### src/rtl/sha256_target_check_pkg.sv
// Shared types and helpers for the SHA-256 share-target checker.
package sha256_target_check_pkg;

  localparam int unsigned SHA256_DIGEST_W = 256;

  typedef enum logic [1:0] {
    StIdle = 2'd0,
    StRun  = 2'd1,
    StDone = 2'd2
  } state_e;

  // Pipeline emits the digest little-end first; byte 0 becomes the most significant byte.
  function automatic logic [SHA256_DIGEST_W-1:0] byte_reverse(
    input logic [SHA256_DIGEST_W-1:0] d
  );
    logic [SHA256_DIGEST_W-1:0] r;
    for (int i = 0; i < SHA256_DIGEST_W / 8; i++) begin
      r[8*i +: 8] = d[SHA256_DIGEST_W-8-8*i +: 8];
    end
    return r;
  endfunction

endpackage

### src/rtl/sha256_hit_fifo.sv
// Show-ahead synchronous FIFO holding target hits; flush empties it in one cycle.
module sha256_hit_fifo #(
  parameter int unsigned Depth = 4,
  parameter int unsigned Width = 8
) (
  input  logic             clk_i,
  input  logic             rst_ni,
  input  logic             flush_i,
  input  logic             push_i,
  input  logic [Width-1:0] data_i,
  input  logic             pop_i,
  output logic [Width-1:0] data_o,
  output logic             full_o,
  output logic             empty_o
);

  localparam int unsigned PtrW = (Depth > 1) ? $clog2(Depth) : 1;

  logic [Width-1:0] mem_q [Depth];
  logic [Width-1:0] mem_d [Depth];
  logic [PtrW-1:0]  wptr_q, wptr_d, rptr_q, rptr_d;
  logic [PtrW:0]    count_q, count_d;
  logic             push_ok, pop_ok;

  assign full_o  = (count_q == (PtrW+1)'(Depth));
  assign empty_o = (count_q == '0);
  assign data_o  = mem_q[rptr_q];

  // A full FIFO still accepts a push when the head leaves on the same edge.
  assign pop_ok  = pop_i && !empty_o;
  assign push_ok = push_i && (!full_o || pop_ok);

  always_comb begin
    mem_d   = mem_q;
    wptr_d  = wptr_q;
    rptr_d  = rptr_q;
    count_d = count_q;
    if (flush_i) begin
      wptr_d  = '0;
      rptr_d  = '0;
      count_d = '0;
    end else begin
      if (push_ok) begin
        mem_d[wptr_q] = data_i;
        wptr_d        = wptr_q + PtrW'(1);
      end
      if (pop_ok) begin
        rptr_d = rptr_q + PtrW'(1);
      end
      case ({push_ok, pop_ok})
        2'b10:   count_d = count_q + (PtrW+1)'(1);
        2'b01:   count_d = count_q - (PtrW+1)'(1);
        default: count_d = count_q;
      endcase
    end
  end

  always_ff @(posedge clk_i or negedge rst_ni) begin
    if (!rst_ni) begin
      for (int i = 0; i < int'(Depth); i++) mem_q[i] <= '0;
      wptr_q  <= '0;
      rptr_q  <= '0;
      count_q <= '0;
    end else begin
      mem_q   <= mem_d;
      wptr_q  <= wptr_d;
      rptr_q  <= rptr_d;
      count_q <= count_d;
    end
  end

endmodule

### src/rtl/sha256_target_check.sv
// Tags pipeline digests with nonces, compares against the share target, queues hits for the host.
module sha256_target_check
  import sha256_target_check_pkg::*;
#(
  parameter int unsigned FIFO_DEPTH = 4,
  parameter int unsigned NONCE_W    = 32
) (
  input  logic                       CLK,
  input  logic                       RST,
  input  logic                       start,
  input  logic [NONCE_W-1:0]         nonce_base,
  input  logic [NONCE_W-1:0]         nonce_last,
  input  logic [SHA256_DIGEST_W-1:0] target,
  input  logic [SHA256_DIGEST_W-1:0] digest_in,
  input  logic                       digest_valid,
  output logic                       result_valid,
  input  logic                       result_ready,
  output logic [NONCE_W-1:0]         result_nonce,
  output logic [SHA256_DIGEST_W-1:0] result_digest,
  output logic                       busy,
  output logic                       exhausted,
  output logic                       overflow
);

  localparam int unsigned HalfW  = SHA256_DIGEST_W / 2;
  localparam int unsigned EntryW = NONCE_W + SHA256_DIGEST_W;

  state_e                     state_q, state_d;
  logic [NONCE_W-1:0]         cnt_q, cnt_d;
  logic                       s1_valid_q, s1_valid_d;
  logic                       s1_last_q, s1_last_d;
  logic [NONCE_W-1:0]         s1_tag_q, s1_tag_d;
  logic [SHA256_DIGEST_W-1:0] s1_digest_q, s1_digest_d;
  logic                       s1_hi_lt_q, s1_hi_lt_d;
  logic                       s1_hi_eq_q, s1_hi_eq_d;
  logic                       s1_lo_le_q, s1_lo_le_d;
  logic                       exhausted_q, exhausted_d;
  logic                       overflow_q, overflow_d;

  logic [SHA256_DIGEST_W-1:0] v;
  logic                       sample, hit, push, drop;
  logic                       fifo_full, fifo_empty;
  logic [EntryW-1:0]          fifo_rdata;

  assign v      = byte_reverse(digest_in);
  // start outranks everything: the sampling slot and any pending push are discarded.
  assign sample = (state_q == StRun) && digest_valid && !start;
  assign hit    = s1_hi_lt_q | (s1_hi_eq_q & s1_lo_le_q);
  assign push   = s1_valid_q && hit && !start;
  assign drop   = push && fifo_full && !result_ready;

  always_comb begin
    state_d     = state_q;
    cnt_d       = cnt_q;
    exhausted_d = exhausted_q;
    overflow_d  = overflow_q;
    s1_valid_d  = sample;
    s1_last_d   = sample ? (cnt_q == nonce_last) : s1_last_q;
    s1_tag_d    = sample ? cnt_q : s1_tag_q;
    s1_digest_d = sample ? digest_in : s1_digest_q;
    s1_hi_lt_d  = sample ? (v[SHA256_DIGEST_W-1:HalfW] <  target[SHA256_DIGEST_W-1:HalfW])
                         : s1_hi_lt_q;
    s1_hi_eq_d  = sample ? (v[SHA256_DIGEST_W-1:HalfW] == target[SHA256_DIGEST_W-1:HalfW])
                         : s1_hi_eq_q;
    s1_lo_le_d  = sample ? (v[HalfW-1:0] <= target[HalfW-1:0]) : s1_lo_le_q;
    if (start) begin
      state_d     = StRun;
      cnt_d       = nonce_base;
      exhausted_d = 1'b0;
      overflow_d  = 1'b0;
    end else begin
      if (sample) begin
        cnt_d = cnt_q + NONCE_W'(1);
        if (cnt_q == nonce_last) state_d = StDone;
      end
      if (s1_valid_q && s1_last_q) exhausted_d = 1'b1;
      if (drop) overflow_d = 1'b1;
    end
  end

  always_ff @(posedge CLK or negedge RST) begin
    if (!RST) begin
      state_q     <= StIdle;
      cnt_q       <= '0;
      s1_valid_q  <= 1'b0;
      s1_last_q   <= 1'b0;
      s1_tag_q    <= '0;
      s1_digest_q <= '0;
      s1_hi_lt_q  <= 1'b0;
      s1_hi_eq_q  <= 1'b0;
      s1_lo_le_q  <= 1'b0;
      exhausted_q <= 1'b0;
      overflow_q  <= 1'b0;
    end else begin
      state_q     <= state_d;
      cnt_q       <= cnt_d;
      s1_valid_q  <= s1_valid_d;
      s1_last_q   <= s1_last_d;
      s1_tag_q    <= s1_tag_d;
      s1_digest_q <= s1_digest_d;
      s1_hi_lt_q  <= s1_hi_lt_d;
      s1_hi_eq_q  <= s1_hi_eq_d;
      s1_lo_le_q  <= s1_lo_le_d;
      exhausted_q <= exhausted_d;
      overflow_q  <= overflow_d;
    end
  end

  sha256_hit_fifo #(
    .Depth(FIFO_DEPTH),
    .Width(EntryW)
  ) u_fifo (
    .clk_i  (CLK),
    .rst_ni (RST),
    .flush_i(start),
    .push_i (push),
    .data_i ({s1_tag_q, s1_digest_q}),
    .pop_i  (result_ready),
    .data_o (fifo_rdata),
    .full_o (fifo_full),
    .empty_o(fifo_empty)
  );

  assign result_valid  = !fifo_empty;
  assign result_nonce  = fifo_rdata[EntryW-1 -: NONCE_W];
  assign result_digest = fifo_rdata[SHA256_DIGEST_W-1:0];
  assign busy          = (state_q == StRun) || s1_valid_q;
  assign exhausted     = exhausted_q;
  assign overflow      = overflow_q;

endmodule

### config.mk
export PLATFORM = asap7
export DESIGN_NAME = sha256_target_check
export DESIGN_NICKNAME = d
export VERILOG_FILES = /design/src/rtl/sha256_target_check_pkg.sv /design/src/rtl/sha256_hit_fifo.sv /design/src/rtl/sha256_target_check.sv
export SDC_FILE = /design/constraint.sdc
export NUM_CORES = 2
export LEC_CHECK = 0
export ABC_AREA = 1
export BUFFER_PORTS_ARGS = -buffer_cell BUFx3_ASAP7_75t_R
export CORE_ASPECT_RATIO = 2
export CORE_MARGIN = 1.5
export CORE_UTILIZATION = 45
export CORNER = BC
export CTS_CLUSTER_SIZE = 10
export DETAILED_ROUTE_END_ITERATION = 12
export PLACE_DENSITY = 0.65
export SLEW_MARGIN = 10
export SYNTH_ARGS = -nofsm -noshare
export SYNTH_HDL_FRONTEND = slang
export SYNTH_HIERARCHICAL = 1
export SYNTH_MINIMUM_KEEP_SIZE = 0
export SYNTH_SLANG_ARGS = --single-unit
### constraint.sdc
# times in ps, capacitances in fF
create_clock -name CLK -period 390 [get_ports CLK]
set_input_delay 19.5 -clock CLK [delete_from_list [all_inputs] [get_ports CLK]]
set_output_delay 19.5 -clock CLK [all_outputs]
set_load 1 [all_outputs]
==> results.py <==
metrics = {
    "die": {
        "i_o_pins": 873,
        "starting_density_pct": 45.3,
        "fp.dieArea_sq_um": 2920,
        "core.rowCount": 265,
        "fp.dieW_um": 39.0,
        "die-height_um": 74.9,
        "core_region_area_sq_um": 2570,
    },
    "global_route": {
        "first_global_vias": 88100,
        "wire_length_of_the_first_global_routing_pass_um": 51800,
        "grt_usage_pct": 13.9,
        "overflow": 0,
        "pin_count_of_the_biggest_net_entering_global_routing": 114,
    },
    "clock_network": {
        "cts-root-to-sink-buffers": 4,
        "clkTransAtPathRegs_ps": 9,
        "cts_made_buffers": 174,
        "numClockSinks": 1488,
        "cts_tree": "done",
        "ctsRootBufferMaster": "BUFx16f_ASAP7_75t_R",
        "clock_latency_ps": 105,
        "maximum_level_of_the_cts_h_tree": 4,
    },
    "timing": {
        "hold_viol_final": 0,
        "maxSlewViolCount": 0,
        "setup_failing_eps_final": 0,
        "skew_ps": 14.1,
        "relSlewSlack_pct": 20.7,
        "setup_repair_after_global_routing_missed_its_margin": "true",
        "fin_hold_ws_ps": 16.7,
        "max_freq_ghz": 2.62,
        "min_period_ps": 381,
        "worst_pin_slew_ps": 254,
        "period_share_pct": 97.8,
    },
    "route": {
        "wl_m4_um": 4580,
        "drt_drc_violations_left": 0,
        "wl_per_instance_um": 2.64,
        "m3WireLength_um": 18000,
        "m2Wirelength_um": 11400,
        "vias": 95000,
        "postRouteWirelength_um": 34800,
        "antenna_violating_nets_post_route": 0,
        "viasPerCell": 7.20,
        "initial_drt_pass_iterations": 4,
        "drt_iter0_markers": 1844,
    },
    "logic_synthesis": {
        "synth_ff_type": "DFFASRHQNx1_ASAP7_75t_R",
        "yosys_warnings": 33,
        "post_synth_num_cell_types": 44,
        "asyncSetResetFlopFracSynth_pct": 100,
        "post_synth_inst_count": 8187,
        "synth.avg_cell_area_sq_um": 0.142,
        "synth_seq_cells": 1488,
        "synthesized_cell_area_sq_um": 1160,
        "proportion_of_synthesized_chip_area_in_sequential_cells_pct": 48.5,
    },
    "place": {
        "global_placement_routability_congestion": 0.578,
        "placement.io_buffers": 872,
        "place_hpwl_um": 22900,
    },
    "worst_setup_path": {
        "rr_endpoint": "u_fifo/mem_q[176]",
        "worst_path_dominant_cell_family": "compound AO/OA/AOI/OAI gates",
        "timing.critical_path.arrival_ps": 362,
        "crit_fanout": 96,
        "logic_depth_of_the_worst_register_to_register_path": 11,
        "r2r-start": "s1_hi_eq_q",
        "worst-endpoint-required_ps": 371,
        "timing.critical_path.cells": "BUFx3, BUFx6f, AO21x1, AO21x1, NAND2x1, BUFx3",
        "worst_setup_path_end_kind": "output port",
        "critical_path_cell_count": 6,
        "critical-path-max-stage-delay_ps": 45,
        "crit_slowest_cell": "AO21x1_ASAP7_75t_R",
        "critical_path_class": "reg2out",
        "critical_path_buffer_and_inverter_count": 3,
        "cp_launch_type": "flop",
        "regToRegSetupSlack_ps": 37,
    },
    "pwr": {
        "seq_power_share_pct": 30.1,
        "p_int_mw": 16.2,
        "report.power.total_mw": 23.0,
        "sw_frac_of_total_pct": 29.7,
        "vdd_ir_drop_max_mv": 6.90,
        "power.clock.fraction_pct": 36.0,
        "leakage_power_figure_nw": 886,
        "comb_power_share_pct": 33.9,
        "total_switching_power_mw": 6.83,
        "power.density_cell_area_nw_per_um2": 15000,
    },
    "layout": {
        "final.fill_count": 12500,
        "flow.area_growth_from_synthesis_pct": 32.1,
        "antennaDiodeCount": 0,
        "layout-drive-gt1-share_pct": 30.2,
        "finish.net_count": 13100,
    },
    "worst_hold_path": {
        "hold_wc_path_type": "in2async",
    },
    "run_status": {
        "outcome": "complete, no violations",
    },
    "run": {
        "cap_viol_max_count": 0,
    },
}
## cells by family (layout without fill, tap and decap cells)
kind of cell               Yosys count  count (layout)  share of synthesized area, %
adders and majority gates           80              80                         0.902
xor gates and xnor gates           135             135                          1.86
buffers and inverters             1235            4093                          6.52
other                                2            1488                       0.00752
DFF                               1488            1488                          48.5
AOI/OAI and AO/OA                 2922            2922                          24.3
and+or+nand+nor                   2325            2325                          18.0
## per-layer routing
layer  up-vias  track usage [%]  share of wire, %
M2       53300             30.2                33
M1       34100                -                 -
M4         621             4.99                13
M6           0                0            0.0086
M7           -                0                 0
M5           4             2.28               2.4
M3        6919             30.2                52
## flip-flops by register name, indices dropped and copies added (netlist names)
name / flops
s1_valid_q: 1
u_fifo/wptr_q: 2
s1_hi_eq_q: 1
exhausted: 1
cnt_q: 32
u_fifo/rptr_q: 2
u_fifo/mem_q: 1152
s1_digest_q: 256
s1_lo_le_q: 1
s1_last_q: 1
s1_hi_lt_q: 1
u_fifo/count_q: 3
state_q: 2
overflow: 1
s1_tag_q: 32
## worst register-to-register path, stage delays in order (launching register included)
cell and delay [ps]:
DFFASRHQNx1_ASAP7_75t_R 44, OA21x2_ASAP7_75t_R 24, OR3x1_ASAP7_75t_R 22, INVx1_ASAP7_75t_R 17, INVx1_ASAP7_75t_R 16, AOI21x1_ASAP7_75t_R 29
NAND3x1_ASAP7_75t_R 24, NOR2x2_ASAP7_75t_R 54, BUFx6f_ASAP7_75t_R 52, BUFx6f_ASAP7_75t_R 32, NAND2x1_ASAP7_75t_R 12, OAI21x1_ASAP7_75t_R 7
## power groups by stage
| stage | Clock (mW) | Combinational, mW | Sequential, mW |
|---|---|---|---|
| after global placement | 0 | 7.08 | 7.00 |
| after CTS | 8.33 | 7.78 | 6.93 |
| after floorplan | 0 | 4.88 | 6.94 |
| after detailed placement | 0 | 7.10 | 7.02 |
| after global routing | 8.53 | 8.15 | 6.97 |
| final | 8.28 | 7.80 | 6.93 |
## area by class of cell
class / instances / area (sq um) / area share, %
clock buffers: 177 / 75.2 / 4.89
clock inverters: 5 / 1.14 / 0.0740
inverters: 677 / 29.8 / 1.94
multi-input cells: 5462 / 524 / 34.1
flip-flops and latches: 1488 / 564 / 36.7
well taps: 663 / 19.3 / 1.26
tie cells: 1488 / 65.1 / 4.23
repair buffers: 3234 / 258 / 16.8
## worst max path at each step
stage                     start                  to
2_1_floorplan        s1_hi_eq_q   u_fifo/mem_q[622]
3_3_place_gp         s1_hi_eq_q    u_fifo/mem_q[81]
3_5_place_dp         s1_hi_eq_q    u_fifo/mem_q[87]
4_1_cts        u_fifo/rptr_q[0]  result_digest[129]
5_1_grt        u_fifo/rptr_q[1]  result_digest[112]
6_report       u_fifo/rptr_q[0]   result_digest[45]
## through the flow
stage	cells	utilization (%)	setup TNS (ps)	instance area, sq um	setup WS [ps]
after floorplan	9673	-	0	1230	135
after global placement	10900	50.8	0	1310	56.4
after detailed placement	10900	50.8	0	1310	54.0
after CTS	13200	59.8	0	1540	0.164
after global routing	13200	59.8	-0.243	1540	-0.202
final	13200	59.8	0	1540	8.73
## cell usage after synthesis, types with 78 or more instances
library cell / number / area, sq um
BUFx3_ASAP7_75t_R: 107 / 9.36
DFFASRHQNx1_ASAP7_75t_R: 1488 / 564
NAND2x1_ASAP7_75t_R: 1016 / 88.9
AO21x1_ASAP7_75t_R: 2070 / 181
AOI21x1_ASAP7_75t_R: 99 / 11.5
XOR2x2_ASAP7_75t_R: 78 / 12.5
MAJx2_ASAP7_75t_R: 80 / 10.5
OAI21x1_ASAP7_75t_R: 636 / 74.2
NOR2x1_ASAP7_75t_R: 768 / 67.2
BUFx2_ASAP7_75t_R: 390 / 28.4
AND3x1_ASAP7_75t_R: 340 / 29.7
INVx1_ASAP7_75t_R: 677 / 29.6
## placed cells by master (no fill, tap or decap), types with 3 or more instances in the layout
master	count
BUFx2_ASAP7_75t_R	2112
AO21x1_ASAP7_75t_R	2070
DFFASRHQNx1_ASAP7_75t_R	1488
TIEHIx1_ASAP7_75t_R	1488
BUFx3_ASAP7_75t_R	1027
NAND2x1_ASAP7_75t_R	1016
NOR2x1_ASAP7_75t_R	767
INVx1_ASAP7_75t_R	673
OAI21x1_ASAP7_75t_R	636
AND3x1_ASAP7_75t_R	337
BUFx24_ASAP7_75t_R	159
AOI21x1_ASAP7_75t_R	99
BUFx6f_ASAP7_75t_R	89
MAJx2_ASAP7_75t_R	80
XOR2x2_ASAP7_75t_R	78
AND2x2_ASAP7_75t_R	62
XNOR2x2_ASAP7_75t_R	57
AO22x1_ASAP7_75t_R	38
OA21x2_ASAP7_75t_R	29
NOR3x1_ASAP7_75t_R	29
OR2x2_ASAP7_75t_R	27
OR4x1_ASAP7_75t_R	20
BUFx16f_ASAP7_75t_R	20
NAND3x1_ASAP7_75t_R	19
AND4x1_ASAP7_75t_R	17
AOI211x1_ASAP7_75t_R	15
AOI22x1_ASAP7_75t_R	11
OAI22x1_ASAP7_75t_R	7
AO221x1_ASAP7_75t_R	6
NOR2x2_ASAP7_75t_R	5
OR5x1_ASAP7_75t_R	4
AND5x1_ASAP7_75t_R	4
OA211x2_ASAP7_75t_R	4
OA22x2_ASAP7_75t_R	4
INVx8_ASAP7_75t_R	4
AND3x4_ASAP7_75t_R	3
INVx3_ASAP7_75t_R	3
OR3x1_ASAP7_75t_R	3
NAND3x2_ASAP7_75t_R	3
NAND2x2_ASAP7_75t_R	3
## what timing repair did
action / in CTS / in global routing
hold buffers: 2111 / 1
resized for setup: 4 / 5
setup buffers: 1 / 1
endpoints found under the setup margin: 273 / 98
pin swaps: 0 / 5
hold endpoints to repair: 1528 / 2
(Power assumes the default switching activity.)
